--- config.mk ---
export PLATFORM = asap7
export DESIGN_NAME = uart_tx_arbiter
export DESIGN_NICKNAME = d
export VERILOG_FILES = /design/src/rtl/uart_tx_arbiter.sv
export SDC_FILE = /design/constraint.sdc
export NUM_CORES = 1
export LEC_CHECK = 0
export BUFFER_PORTS_ARGS = -buffer_cell BUFx2_ASAP7_75t_R
export CAP_MARGIN = 10
export CORE_ASPECT_RATIO = 1.5
export CORE_UTILIZATION = 25
export CORNER = BC
export CTS_BUF_LIST = BUFx16f_ASAP7_75t_R
export CTS_CLUSTER_DIAMETER = 5
export DETAILED_ROUTE_END_ITERATION = 10
export GPL_TIMING_DRIVEN = 0
export PLACE_DENSITY_LB_ADDON = 0.1
export SLEW_MARGIN = 40
export SYNTH_ARGS = -nofsm -noshare
export SYNTH_HDL_FRONTEND = slang
export SYNTH_SLANG_ARGS = --single-unit
--- constraint.sdc ---
# times in ps, capacitances in fF
create_clock -name clk_100MHz -period 250 [get_ports clk_100MHz]
set_input_delay 12.5 -clock clk_100MHz [delete_from_list [all_inputs] [get_ports clk_100MHz]]
set_output_delay 12.5 -clock clk_100MHz [all_outputs]
set_load 0.5 [all_outputs]
--- src/rtl/uart_tx_arbiter.sv ---
// Round-robin, message-granular arbiter sharing one uart_tx between NUM_REQ byte streams.
// One byte in flight at a time, paced on uart_busy; idle grants are reclaimed after IDLE_TIMEOUT.
module uart_tx_arbiter #(
  parameter int NUM_REQ      = 2,
  parameter int GRANT_W      = 1,
  parameter int ACK_TIMEOUT  = 4,
  parameter int IDLE_TIMEOUT = 1024
) (
  input  logic                   clk_100MHz,
  input  logic                   rst,
  input  logic [NUM_REQ-1:0]     req_valid,
  input  logic [8*NUM_REQ-1:0]   req_data,
  input  logic [NUM_REQ-1:0]     req_last,
  output logic [NUM_REQ-1:0]     req_ready,
  output logic [7:0]             uart_data,
  output logic                   write_en,
  input  logic                   uart_busy,
  output logic [GRANT_W-1:0]     grant_id,
  output logic                   grant_active,
  output logic                   ack_err
);

  localparam int IDLE_W = $clog2(IDLE_TIMEOUT + 1);
  localparam int ACK_W  = $clog2(ACK_TIMEOUT + 1);

  typedef enum logic [2:0] {
    S_IDLE,
    S_HOLD,
    S_ISSUE,
    S_WAIT_ACK,
    S_WAIT_DONE
  } state_t;

  state_t             state_q;
  logic [GRANT_W-1:0] grant_id_q;
  logic [GRANT_W-1:0] last_grant_q;
  logic               grant_active_q;
  logic               write_en_q;
  logic [7:0]         uart_data_q;
  logic               last_q;
  logic               ack_err_q;
  logic [IDLE_W-1:0]  idle_cnt_q;
  logic [ACK_W-1:0]   ack_cnt_q;

  logic               win_found_d;
  logic [GRANT_W-1:0] win_id_d;
  logic               gsel_valid;
  logic               gsel_last;
  logic [7:0]         gsel_data;
  logic               hs;

  // Scan starts one past the last winner so every requester gets its turn.
  always_comb begin
    win_found_d = 1'b0;
    win_id_d    = '0;
    for (int k = 1; k <= NUM_REQ; k++) begin
      logic [GRANT_W-1:0] idx;
      idx = GRANT_W'((int'(last_grant_q) + k) % NUM_REQ);
      if (!win_found_d && req_valid[idx]) begin
        win_found_d = 1'b1;
        win_id_d    = idx;
      end
    end
  end

  always_comb begin
    gsel_valid = 1'b0;
    gsel_last  = 1'b0;
    gsel_data  = '0;
    req_ready  = '0;
    for (int k = 0; k < NUM_REQ; k++) begin
      if (grant_id_q == GRANT_W'(k)) begin
        gsel_valid   = req_valid[k];
        gsel_last    = req_last[k];
        gsel_data    = req_data[8*k +: 8];
        req_ready[k] = (state_q == S_HOLD) && !uart_busy;
      end
    end
    hs = gsel_valid && (state_q == S_HOLD) && !uart_busy;
  end

  always_ff @(posedge clk_100MHz) begin
    if (rst) begin
      state_q        <= S_IDLE;
      grant_id_q     <= '0;
      last_grant_q   <= GRANT_W'(NUM_REQ - 1);
      grant_active_q <= 1'b0;
      write_en_q     <= 1'b0;
      uart_data_q    <= '0;
      last_q         <= 1'b0;
      ack_err_q      <= 1'b0;
      idle_cnt_q     <= '0;
      ack_cnt_q      <= '0;
    end else begin
      write_en_q <= 1'b0;
      case (state_q)
        S_IDLE: begin
          if (win_found_d) begin
            grant_id_q     <= win_id_d;
            grant_active_q <= 1'b1;
            idle_cnt_q     <= '0;
            state_q        <= S_HOLD;
          end
        end
        S_HOLD: begin
          if (hs) begin
            uart_data_q <= gsel_data;
            last_q      <= gsel_last;
            write_en_q  <= 1'b1;
            state_q     <= S_ISSUE;
          end else if (gsel_valid) begin
            idle_cnt_q <= '0;
          end else if (idle_cnt_q == IDLE_W'(IDLE_TIMEOUT - 1)) begin
            grant_active_q <= 1'b0;
            last_grant_q   <= grant_id_q;
            state_q        <= S_IDLE;
          end else begin
            idle_cnt_q <= idle_cnt_q + 1'b1;
          end
        end
        S_ISSUE: begin
          ack_cnt_q <= '0;
          state_q   <= S_WAIT_ACK;
        end
        S_WAIT_ACK: begin
          if (uart_busy) begin
            state_q <= S_WAIT_DONE;
          end else if (ack_cnt_q == ACK_W'(ACK_TIMEOUT - 1)) begin
            // Transmitter never acknowledged; flag it but keep the stream moving.
            ack_err_q <= 1'b1;
            state_q   <= S_WAIT_DONE;
          end else begin
            ack_cnt_q <= ack_cnt_q + 1'b1;
          end
        end
        S_WAIT_DONE: begin
          if (!uart_busy) begin
            if (last_q) begin
              grant_active_q <= 1'b0;
              last_grant_q   <= grant_id_q;
              state_q        <= S_IDLE;
            end else begin
              idle_cnt_q <= '0;
              state_q    <= S_HOLD;
            end
          end
        end
        default: state_q <= S_IDLE;
      endcase
    end
  end

  assign uart_data    = uart_data_q;
  assign write_en     = write_en_q;
  assign grant_id     = grant_id_q;
  assign grant_active = grant_active_q;
  assign ack_err      = ack_err_q;

endmodule

Word level (Yosys, flattened, before mapping)
Cells that the tools add are included.
- flip-flop bits (word level): 31
- bits of input ports: 23
- output and inout bits: 14
- word-level logic and storage cells: 102
- $add $sub $neg: 4
- order comparisons: 2
- eq/ne operators: 19
- muxes and demuxes: 46
- bitwise gates (word level): 2
- reductions and logical operators: 19
- operators by type and width (operator ; count):
    11-bit two-way mux ; 6
    11-bit one-hot mux with 3 select lines ; 1
    3-bit two-way mux ; 9
    1-bit two-way mux ; 25
    2-bit inequality test (second input constant) ; 8
    3-bit one-hot mux with 5 select lines ; 1
    6-bit AND reduction ; 2
    11-bit by 1-bit adder with 11-bit output (second input constant) ; 1
    11-bit by 10-bit == test with 1-bit output (second input constant) ; 1
    3-bit by 2-bit == test with 1-bit output (second input constant) ; 3
    3-bit inequality test (second input constant) ; 3
    8-bit two-way mux ; 1
    7-bit AND reduction ; 1
    3-bit one-hot mux with 2 select lines ; 1
    3-bit AND reduction ; 2
    5-bit AND reduction ; 1
    1-bit logical AND ; 4
    1-bit by 2-bit < comparator with 1-bit output (second input constant) ; 2
    2-bit AND reduction ; 2
    2-bit nonzero test ; 2
    3-bit by 1-bit adder with 3-bit output (second input constant) ; 1
    3-bit by 1-bit == test with 1-bit output (second input constant) ; 1
    3-bit == test (second input constant) ; 1
    3-bit zero test ; 1
    other kinds (9) ; 12

Longest topological paths before layout
Gate-level depths: netlist of run 1.
- depth after elaboration: 9
- mapped depth: 8
- gate-level depth less buffers: 6

Worst setup path before layout of run 1
Ideal clock, no wire load.
- path kind: flip-flop to flip-flop
- from: reg idle_cnt_q[0]
- to: reg state_q[2]
- arrival: 206.2 ps
- slack: 28.7 ps
- stages on the path, launching flop included: 7
- clock period less this slack: 221.3 ps
- path through: DFFHQNx1 OR5x2 OR5x1 AND4x2 AOI211x1 AND3x1 OA21x2
- longest elaborated chain between the ends: 3
- RTL lines (element ; RTL line ; source):
    start: declaration ; 42 ; logic [IDLE_W-1:0] idle_cnt_q;
    start signal: assignment ; 118 ; idle_cnt_q <= idle_cnt_q + 1'b1;
    11-bit by 10-bit == test with 1-bit output ; 113 ; end else if (idle_cnt_q == IDLE_W'(IDLE_TIMEOUT - 1)) begin
    3-bit by 2-bit inequality test with 1-bit output (no line) ; n/a ;
    5-bit AND reduction (no line) ; n/a ;
    end signal: assignment ; 110 ; state_q <= S_ISSUE;
    end signal: assignment ; 116 ; state_q <= S_IDLE;
    end signal: assignment ; 123 ; state_q <= S_WAIT_ACK;
    end: declaration ; 34 ; state_t state_q;
Every way passes these cells.
A chain may end at the register's enable or synchronous reset.

Worst setup path after layout of run 1
Ends and elaborated chain as after synthesis.

==> flow_results.org, run 1 <==
** Die
- The floorplan step defined a core boundary enclosing 99.1 um2.
- Floorplan die area :: around 150 um2
- For this configuration, the core starts out at a cell density of 0.256.
- I/O pins :: 37
- The floorplan has 45 rows.
- In this run the horizontal extent of the chip is around 10 um.
- Chip height :: 14.3 um

** Clocking
- CTS H-tree depth :: 2
- Number of cells upsized or downsized after cts :: 0
- The number of clock buffers added by TritonCTS is 5.
- Buffers inserted during post-CTS setup optimization :: 0
- Cts hold-fix bufs :: 0
- Clock tree from TritonCTS :: done
- Clock input transition at the sequential cells of the worst setup and hold paths :: about 7.9 ps
- Clock Sinks :: 31
- Clock tree root buffer cell :: BUFx16f
- The clock passes through at most 2 buffers.
- The clock reaches the later pin of the worst-skew pair after 32 ps.

** Timing
- For this run, the top clock speed supported by timing is 4.25 GHz.
- Setup violations remaining at the end of the flow were counted as 0.
- Between clock sinks in the finished design, the worst skew comes to 1.72 ps.
- Transition time at the pin with the least slew margin :: 54.2 ps
- Setup repair after global routing left no endpoint under its margin.
- In the finished design, the share of the clock period the worst path needs comes to 0.941.
- The tightest hold path in the finished design has a slack of 1.47 ps.
- Worst slew margin relative to its limit :: 0.831
- Final setup slack of the worst path :: between 10 and 15 ps
- Final hold violations :: 0
- Final-report max-slew violation count :: 0
- Final sum of negative setup slack :: 0 ps
- Counting I/O delays and the setup requirement, the final critical path takes 235 ps.

** Worst hold path
- The path class of the tightest hold or removal check is in -> reg.
- Worst hold path depth :: 2

** Cells and area
- Commonest non-fill, non-tap cell in the layout :: BUFx2
- The net count of the finished layout is 275.
- The top cell types in the final layout, fill and taps aside, are 43 x BUFx2, 31 x DFFHQNx1, 28 x INVx1, 28 x AO21x1, 17 x OA211x2.
- The repair_antennas step left the layout with diodes totalling 0.
- The area growth from synthesis to layout is 27.5%.
- Of the cells placed in the final design, the portion with a size suffix greater than 1 is 0.435.
- Number of fill cells in the layout :: 509

** Job
- Max-capacitance violation count :: 0

** Detailed routing
- Before antenna repair, the detailed router went through 2 iterations.
- Post-route antenna net violation count :: 0
- In the routed layout, each cell is associated on average with a via count of around 5.7.
- Final WL :: 576 um
- Vias :: 1954
- The first routing iteration left 37 violations.
- After detailed routing, the number of remaining DRC violations is 0.
- Average wire length per cell after detail routing :: 1.68 um

** Global route
- The first global-routing pass estimated 926 um of wire.
- For this run, the total global-route usage over all layers was measured as 0.0514.
- The via count of the first global-routing pass came to 1951.
- Summed over all layers, the global routing overflow is 0.
- Largest net degree at the start of global routing :: 11

** Setup path
- The slowest stage of the critical path belongs to the cell OR5x2.
- In this design, the stage delay of the slowest critical-path cell is 47 ps.
- The worst setup path is captured at a flop.
- Data on the critical path arrives at its endpoint at between 200 and 300 ps.
- Critical path cell sequence :: OR5x2 -> OR5x1 -> AND4x2 -> AOI211x1 -> AND3x1 -> OA21x2
- For the worst setup path, the data required time is 271 ps.
- Critical Path Start Type :: flop
- The number of buffers and inverters on the critical path is 0.
- Worst-path fanout max :: 7
- Crit Path Category :: reg -> reg
- Number of gates on the worst path with buffers counted :: 6
- Broken down by cell family, the worst path's largest delay share belongs to simple AND/OR/NAND/NOR gates.
- For the worst flop-to-flop path, the logic depth is 6.

** Yosys
- Post-synth net total :: 233
- Warnings from Yosys :: 1
- Among all flip-flop cells after synthesis, the most frequent one is DFFHQNx1.
- After synthesis, the share of flip-flops with an asynchronous set or reset is 0.
- The share of the Yosys chip area taken by registers is 0.357.
- Synth Cell Area :: 25.3 um2
- Counting flops and latches in the post-synthesis netlist gives 31.
- Mean cell area of the mapped netlist :: 0.121 um2
- Unique masters post-synth :: 32
- Number of cells produced by synthesis :: 210

** Placement
- Post-detailed-placement half-perimeter wirelength :: approximately 430 um
- The congestion estimate from routability-driven global placement came to 0.519.
- Worst slack at placement :: 10.7 ps
- Count of input and output buffers :: 35

** Pwr
- Pwr dens :: 18600 nW/um2
- Summed over all cells, the static leakage comes to 20.4 nW.
- IR analysis of the VDD net gives a maximum drop of 4.99 mV.

** Run status
- The flow ran to the end, and the final reports show no timing, DRC or antenna violations.
## state kept, by name, summed over array words and instances, names as in the netlist
name / count
ack_cnt_q: 3
ack_err: 1
grant_active: 1
grant_id: 1
idle_cnt_q: 11
last_grant_q: 1
last_q: 1
state_q: 3
uart_data: 8
write_en: 1
## power breakdown
group | internal, mW | switching, mW | leakage, nW
sequential | 0.202 | 0.00647 | 5.05
combinational | 0.0599 | 0.0581 | 13.6
clock | 0.185 | 0.0897 | 1.73
total | 0.447 | 0.154 | 20.4
## cell usage after synthesis, types with 4 or more instances
cell type,number,share of area
AND2x2,16,0.055
NOR2x1,4,0.014
OR2x2,4,0.014
OR3x1,10,0.035
AO21x1,28,0.097
OA21x2,7,0.028
NAND2x1,10,0.035
BUFx2,8,0.023
AND3x1,9,0.031
INVx1,28,0.048
OAI21x1,7,0.032
OA211x2,17,0.078
DFFHQNx1,31,0.36
AOI21x1,4,0.018
## area by class of cell
cell class / instances / area, um2 / share of cell area
buffer: 10 / 0.816 / 0.0253
clock buffer: 5 / 1.60 / 0.0497
clock inverter: 3 / 0.175 / 0.00542
inverter: 29 / 1.28 / 0.0397
multi-input combinational: 140 / 14.2 / 0.439
sequential: 31 / 9.04 / 0.280
tap: 90 / 2.62 / 0.0813
timing repair buffer: 35 / 2.55 / 0.0790
## cells by family (layout without fill, tap and decap cells)
logic type      count (synthesis)  in the layout  synth area share
compound gates                 71             71             0.299
buf+inv                        39             82            0.0829
flops                          31             31             0.357
simple gates                   69             69             0.261
## per-layer routing
layer | vias to the layer above | wire length (um) | global-route usage
M1 | 816 | - | -
M2 | 1043 | 216 | 0.101
M3 | 64 | 292 | 0.103
M4 | 31 | 27 | 0.0175
M5 | 0 | 39 | 0.0289
M6 | 0 | 0 | 0
M7 | - | 0 | 0
## final timing paths
path	start	end	slack [ps]
worst max-delay path	idle_cnt_q[0]	state_q[2]	15
worst min-delay path	rst	ack_cnt_q[1]	1
worst min register to register	ack_err	ack_err	37
worst max register to register	idle_cnt_q[0]	state_q[2]	15
## per-stage QoR
step / util / cells / cell area, um2 / total power, mW
6_report: 0.326 / 343 / 32.3 / 0.602
5_1_grt: 0.326 / 343 / 32.3 / 0.619
4_1_cts: 0.326 / 343 / 32.3 / 0.608
3_5_place_dp: 0.308 / 335 / 30.5 / 0.332
3_3_place_gp: 0.308 / 335 / 30.5 / 0.332
2_1_floorplan: - / 210 / 25.3 / 0.306
Note: power is estimated with default switching activity, not from simulation.
==> run 2: changes to the inputs <==
CELL_PAD_IN_SITES_DETAIL_PLACEMENT = 1   (was default)
CELL_PAD_IN_SITES_GLOBAL_PLACEMENT = 1   (was default)
RECOVER_POWER = 50   (was default)
==> flow_results.org, run 2 (synthesis gave the netlist of run 1 again) <==
** Cells and area
- Leading cell types in the layout, fill and taps excluded :: 43 x BUFx2, 31 x DFFHQNx1, 28 x INVx1, 28 x AO21x1, 17 x OA211x2
- Fraction of final layout cells sized beyond drive strength 1 :: 0.429 (-0.00621)
- Final design utilization :: 0.325 (-0.000736)
- The number of nets at the end of the flow was 275 (unchanged).
- Largest reg by FF count :: idle_cnt_q
- Post-synthesis to final-layout area growth :: 27.2%
- Flip-flop count of the largest register, all copies and words added :: 11 (unchanged)
- Commonest non-fill, non-tap cell in the layout :: BUFx2
- The antenna diode count was 0 (unchanged).

** Die
- The starting utilization of the core area came to 0.256 (unchanged).
- I/O pins :: 37 (unchanged)
- The chip height came to 14.3 um (unchanged).
- The die area was 146 um2 (unchanged).
- Die width :: 10.2 um (unchanged)
- Standard-cell rows :: 45 (unchanged)
- Core area :: 99.1 um2 (unchanged)

** Detailed routing
- TritonRoute pass-1 iters :: 3 (+1)
- The vias per cell is 5.76 (+1.2%).
- The M2 wire length was 235 um (+8.8%).
- DRC violation total after the first TritonRoute iteration :: 20 (-46%)
- Amount of wire on M4 after detailed routing :: 23 um (-15%)
- Final WL :: 607 um (+5.4%)
- The M3 routed wirelength is 309 um (+5.8%).
- Vias :: 1971 (+0.87%)
- The number of remaining DRC errors was 0 (unchanged).
- Post-route antenna net violation count :: 0 (unchanged)
- The average wire per standard cell is 1.77 um (+5.7%).

** Pwr
- The clock network fraction of total power was 0.454 (-0.003).
- Worst voltage drop across the vdd grid :: 4.01 mV (-20%)
- Pwr dens :: 18600 nW/um2 (-0.25%)
- The fraction of power spent switching nets came to 0.255 (-0.00119).
- Switching power :: 0.153 mW (-0.93%)
- The sequential cell fraction of total power came to 0.349 (+0.002).
- Leakage power of the design :: 20.3 nW (-0.39%)
- Internal cell power :: 0.446 mW (-0.31%)
- Combinational group share of total power :: 0.197 (about the same)

** Run status
- The flow ran to the end, and the final reports show no timing, DRC or antenna violations.

** Setup path
- Crit Path Category :: reg -> reg
- Critical path capture point type :: flop
- Critical Path Start Type :: flop
- Endpoint required time on the critical path :: 272 ps (about the same)
- The arrival time of the worst setup path is 260 ps (+4 ps).
- Worst-path fanout max :: 7 (unchanged)
- Flop2flop setup slack :: 12 ps (-3 ps)

** Timing
- Worst Clk Skew :: 2.34 ps (+0.617 ps)
- The final-report hold violation count was 0 (unchanged).
- The time the final worst path needs with I/O delays and setup is 238 ps (+3.02 ps).
- The highest achievable clock rate is 4.20 GHz (-1.3%).
- RSZ-0062 raised after global routing :: no
- Final setup slack of the worst path :: 11.6 ps (-3.02 ps)
- The final-layout setup total negative slack came to 0 ps (unchanged).
- The number of pins with negative max-slew slack in the final report came to 0 (unchanged).
- Total setup violations reported at the end of the flow :: 0 (unchanged)
- Worst slew margin relative to its limit :: 0.834 (+0.00299)
- The part of the cycle the worst path needs came to 0.953 (+0.0121).
- The actual slew at the worst max-slew pin came to 53.2 ps (-0.958 ps).

** Placement
- Worst slack at placement :: 9.12 ps (-1.57 ps)
- The half-perimeter wire length after detailed placement was 460 um (+6.1%).
- The number of buffers added on ports was 35 (unchanged).
- Final GP Congestion :: 0.516 (-0.44%)

** Global route
- Vias in the first global route :: 2009 (+3.0%)
- The total congestion overflow after global routing was 0 (unchanged).
- Global-route wire length before repair :: 982 um (+6.0%)
- Global routing usage summed across all routing layers :: 0.0546 (+0.00321)
- Largest net degree at the start of global routing :: 11 (unchanged)

** Clocking
- Clock tree from TritonCTS :: done
- Clock Latency Late Sink :: 33 ps (about the same)
- Clock input transition at the sequential cells of the worst setup and hold paths :: 8 ps (about the same)
- Cts hold-fix bufs :: 0 (unchanged)
- Total CTS buffers :: 5 (unchanged)
- Clock tree root buffer cell :: BUFx16f
- Buffers inserted during post-CTS setup optimization :: 0 (unchanged)
- CTS H-tree depth :: 2 (unchanged)
- The number of sinks driven by the clock tree was 31 (unchanged).
- The maximum buffer depth of the clock tree came to 2 (unchanged).
- Number of cells upsized or downsized after cts :: 0 (unchanged)

** Job
- The count of max-cap constraint violations is 0 (unchanged).

** Worst hold path
- The path class of the tightest hold or removal check is in -> reg.
[run 2: per-layer routing]
layer,global-route usage,part of all wire,vias to the layer above
M3,0.111,0.51,66
M6,0,0,0
M2,0.106,0.39,1058
M7,0,0,-
M4,0.0161,0.038,32
M5,0.0323,0.064,0
M1,-,-,815
[run 2: critical path, stage by stage, from the launching register on]
cell and delay [ps]:
DFFHQNx1 47, OR5x1 47, OR5x1 47, AND4x2 26, AOI211x1 23, AND3x1 20
OA21x2 16
[run 2: cell type report]
cell class / instances / area [um2]
well taps: 90 / 2.62
flip-flops and latches: 31 / 9.04
plain buffers: 10 / 0.816
clock inverters: 2 / 0.117
inverters: 29 / 1.28
multi-input cells: 140 / 14.2
clock buffers: 5 / 1.60
repair buffers: 35 / 2.55
fillers: 603 / 66.9
[run 2: worst paths after layout]
check                                   start      endpoint  cells after the start
worst min-delay path                      rst  ack_cnt_q[1]                      2
worst max-delay path            idle_cnt_q[0]    state_q[2]                      6
worst min register to register        ack_err       ack_err                      1
worst max register to register  idle_cnt_q[0]    state_q[2]                      6
[run 2: power groups by stage]
stage	combinational (mW)	sequential [mW]	clock, mW
6_report	0.118	0.209	0.272
5_1_grt	0.126	0.209	0.282
4_1_cts	0.120	0.209	0.275
3_5_place_dp	0.120	0.213	0
3_3_place_gp	0.120	0.213	0
2_1_floorplan	0.0939	0.212	0
[run 2: stage by stage]
| stage | std cells | power, mW | area, um2 | hold WS (ps) |
|---|---|---|---|---|
| after CTS | 342 | 0.604 | 32.2 | 0.196 |
| after global placement | 335 | 0.333 | 30.5 | 35.6 |
| after global routing | 342 | 0.617 | 32.2 | 1.55 |
| after detailed placement | 335 | 0.333 | 30.5 | 35.1 |
| after floorplan | 210 | 0.306 | 25.3 | 21.7 |
| final | 342 | 0.599 | 32.2 | 0.617 |
==> run 3: changes to the inputs <==
CTS_BUF_LIST = default   (was BUFx16f_ASAP7_75t_R)
==> flow_results.org, run 3 (synthesis gave the netlist of run 1 again) <==
** Run status
- Run status :: finished, final reports clean

** Setup path
- CP Data Arrival Time :: 271 ps (+11 ps)
- The maximum fanout along the worst path was 7 (unchanged).
- The slowest stage of the critical path belongs to the cell DFFHQNx1.
- The critical path is of the reg -> reg type.
- Cell seen most often among critical-path stages :: OR5x1
- The total buffers and inverters traversed by the critical path came to 0 (unchanged).
- In this design, the largest share of critical-path delay is due to simple AND/OR/NAND/NOR gates.
- Critical path capture point type :: flop
- Critical path cell sequence :: OR5x1 -> OR5x1 -> AND4x2 -> AOI211x1 -> AND3x1 -> OA21x2
- Critical Path Start Type :: flop
- Endpoint required time on the critical path :: 284 ps (+12 ps)
- Max stage delay on crit path :: 49 ps (about the same)

** Die
- The die area came to 146 um2 (unchanged).
- Initial Util :: 0.256 (unchanged)
- The number of primary I/O pins is 37 (unchanged).
- The core area was 99.1 um2 (unchanged).
- Standard-cell rows :: 45 (unchanged)
- The die span in x came to 10.2 um (unchanged).
- The chip height was 14.3 um (unchanged).

** Cells and area
- Area taken by multi-input logic gates :: 14.2 um2 (unchanged)
- The fraction of layout cells with a size suffix above 1 was 0.435 (+0.00672).
- Ant diodes :: 0 (unchanged)
- The count of filler cells inserted in the layout came to 608 (+0.83%).
- Final design utilization :: 0.319 (-0.00648)
- The flip-flop count of the largest register after layout was 11 (unchanged).
- Leaving out fill and tap cells, the most frequent cell in the layout is BUFx2.
- In the layout the commonest cells are 46 x BUFx2, 31 x DFFHQNx1, 28 x INVx1, 28 x AO21x1, 17 x OA211x2.
- Net total in the final layout :: 278 (+1.1%)
- Post-synthesis to final-layout area growth :: 24.6%
- Sequential cell area in the final layout :: 9.04 um2 (unchanged)
- The count of placed standard cells in the final layout, fillers left out was 345 (+0.88%).
- Largest reg by FF count :: idle_cnt_q

** Global route
- Global-route wire length before repair :: 983 um (+0.10%)
- Largest net degree at the start of global routing :: 11 (unchanged)
- Most used routing layer :: M3
- M3 track utilization from global routing :: 0.111 (-0.000206)
- Global routing usage summed across all routing layers :: 0.0544 (-0.000192)
- The total congestion overflow after global routing was 0 (unchanged).
- M4 layer usage reported by global route :: 0.0161 (unchanged)
- The via count of the first global-routing pass was 2012 (+0.15%).
- M2 layer usage reported by global route :: 0.107 (+0.00107)

** Detailed routing
- The total routed wirelength was 607 um (unchanged).
- The first-iteration detailed-routing DRC count was 16 (-20%).
- Post-route antenna net violation count :: 0 (unchanged)
- The number of remaining DRC errors came to 0 (unchanged).
- Ratio of routed vias to standard cells :: 5.78 (+0.24%)
- The total number of vias is 1993 (+1.1%).
- Average wire length per cell after detail routing :: 1.76 um (-0.87%)
- TritonRoute pass-1 iters :: 2 (-1)

** Timing
- The highest achievable clock rate was 4.22 GHz (+0.63%).
- Worst Clk Skew :: 2.11 ps (-0.231 ps)
- Final-report max-slew violation count :: 0 (unchanged)
- The actual slew at the worst max-slew pin is 53.1 ps (-0.126 ps).
- Final sum of negative setup slack :: 0 ps (unchanged)
- Final hold violations :: 0 (unchanged)
- The final number of setup-violating endpoints is 0 (unchanged).
- Final critical-path required period :: 237 ps (-1.49 ps)
- The headroom to the max-slew limit is 0.834 (about the same).
- Final period utilization :: 0.948 (-0.00596)
- RSZ-0062 raised after global routing :: no

** Pwr
- The leakage power of the design is 19.4 nW (-4.3%).
- Pwr dens :: 15200 nW/um2 (-18%)
- The maximum vdd drop is 2.70 mV (-33%).

** Clocking
- CTS H-tree depth :: 2 (unchanged)
- Deepest clock path buffer count :: 2 (unchanged)
- The CTS buffer count was 5 (unchanged).
- The quantity of gates resized following cts came to 0 (unchanged).
- Buffers inserted during post-CTS setup optimization :: 0 (unchanged)
- Clock tree from TritonCTS :: done
- The number of sinks driven by the clock tree was 31 (unchanged).
- Clock input transition at the sequential cells of the worst setup and hold paths :: 15 ps (+8 ps)
- Clock tree root buffer cell :: BUFx4
- The latest clock arrival within the worst-skew pair was 41 ps (+9 ps).

** Placement
- Post-detailed-placement half-perimeter wirelength :: 460 um (unchanged)
- The placed instance count came to 335 (unchanged).
- Count of input and output buffers :: 35 (unchanged)
- Final GP Congestion :: 0.516 (unchanged)

** Worst hold path
- The min-delay analysis places its worst path in the category in -> reg.

** Job
- Max-capacitance violation count :: 0 (unchanged)
-- run 3: worst register-to-register path, delay by kind of cell, from the launching register on --
kind / cells / stage delay, ps
AOI/OAI and AO/OA: 2 / 39
DFF: 1 / 49
and+or+nand+nor: 4 / 143
-- run 3: final cells by class --
class / count / area share
Clock buffer: 7 / 0.0273
Inverter: 29 / 0.0406
Sequential cell: 31 / 0.286
Buffer: 10 / 0.0259
Timing Repair Buffer: 38 / 0.0878
Tap cell: 90 / 0.0831
Multi-Input combinational cell: 140 / 0.449
-- run 3: worst paths after layout --
| check | startpoint | endpoint | slack (ps) | cells past startpoint |
|---|---|---|---|---|
| min | rst | ack_cnt_q[1] | 2 | 3 |
| min reg2reg | ack_err | ack_err | 38 | 1 |
| max reg2reg | idle_cnt_q[0] | state_q[2] | 13 | 6 |
| max | idle_cnt_q[0] | state_q[2] | 13 | 6 |
-- run 3: per-stage QoR --
| step | setup slack, ps | hold slack [ps] | instance area, um2 | power, mW |
|---|---|---|---|---|
| floorplan | 28.7 | 21.7 | 25.3 | 0.306 |
| global placement | 8.10 | 35.6 | 30.5 | 0.333 |
| detailed placement | 9.12 | 35.1 | 30.5 | 0.333 |
| CTS | 12.8 | 1.41 | 31.6 | 0.484 |
| global route | 4.31 | 1.28 | 31.6 | 0.496 |
| finish | 13.1 | 1.87 | 31.6 | 0.479 |
-- run 3: layer usage --
| layer | wire, um | vias to the layer above |
|---|---|---|
| M5 | 39 | 0 |
| M1 | - | 821 |
| M7 | 0 | - |
| M6 | 0 | 0 |
| M3 | 309 | 71 |
| M4 | 23 | 32 |
| M2 | 236 | 1069 |
-- run 3: timing repair --
action	4_1_cts	5_1_grt
hold buffers	3	0
setup endpoints to repair	0	0
hold endpoints to repair	6	0
-- run 3: report_power, final --
part	switching, mW	internal [mW]	leakage (nW)
registers	0.00658	0.200	5.05
clock network	0.0681	0.0843	0.696
logic	0.0588	0.0611	13.7
total	0.133	0.345	19.4
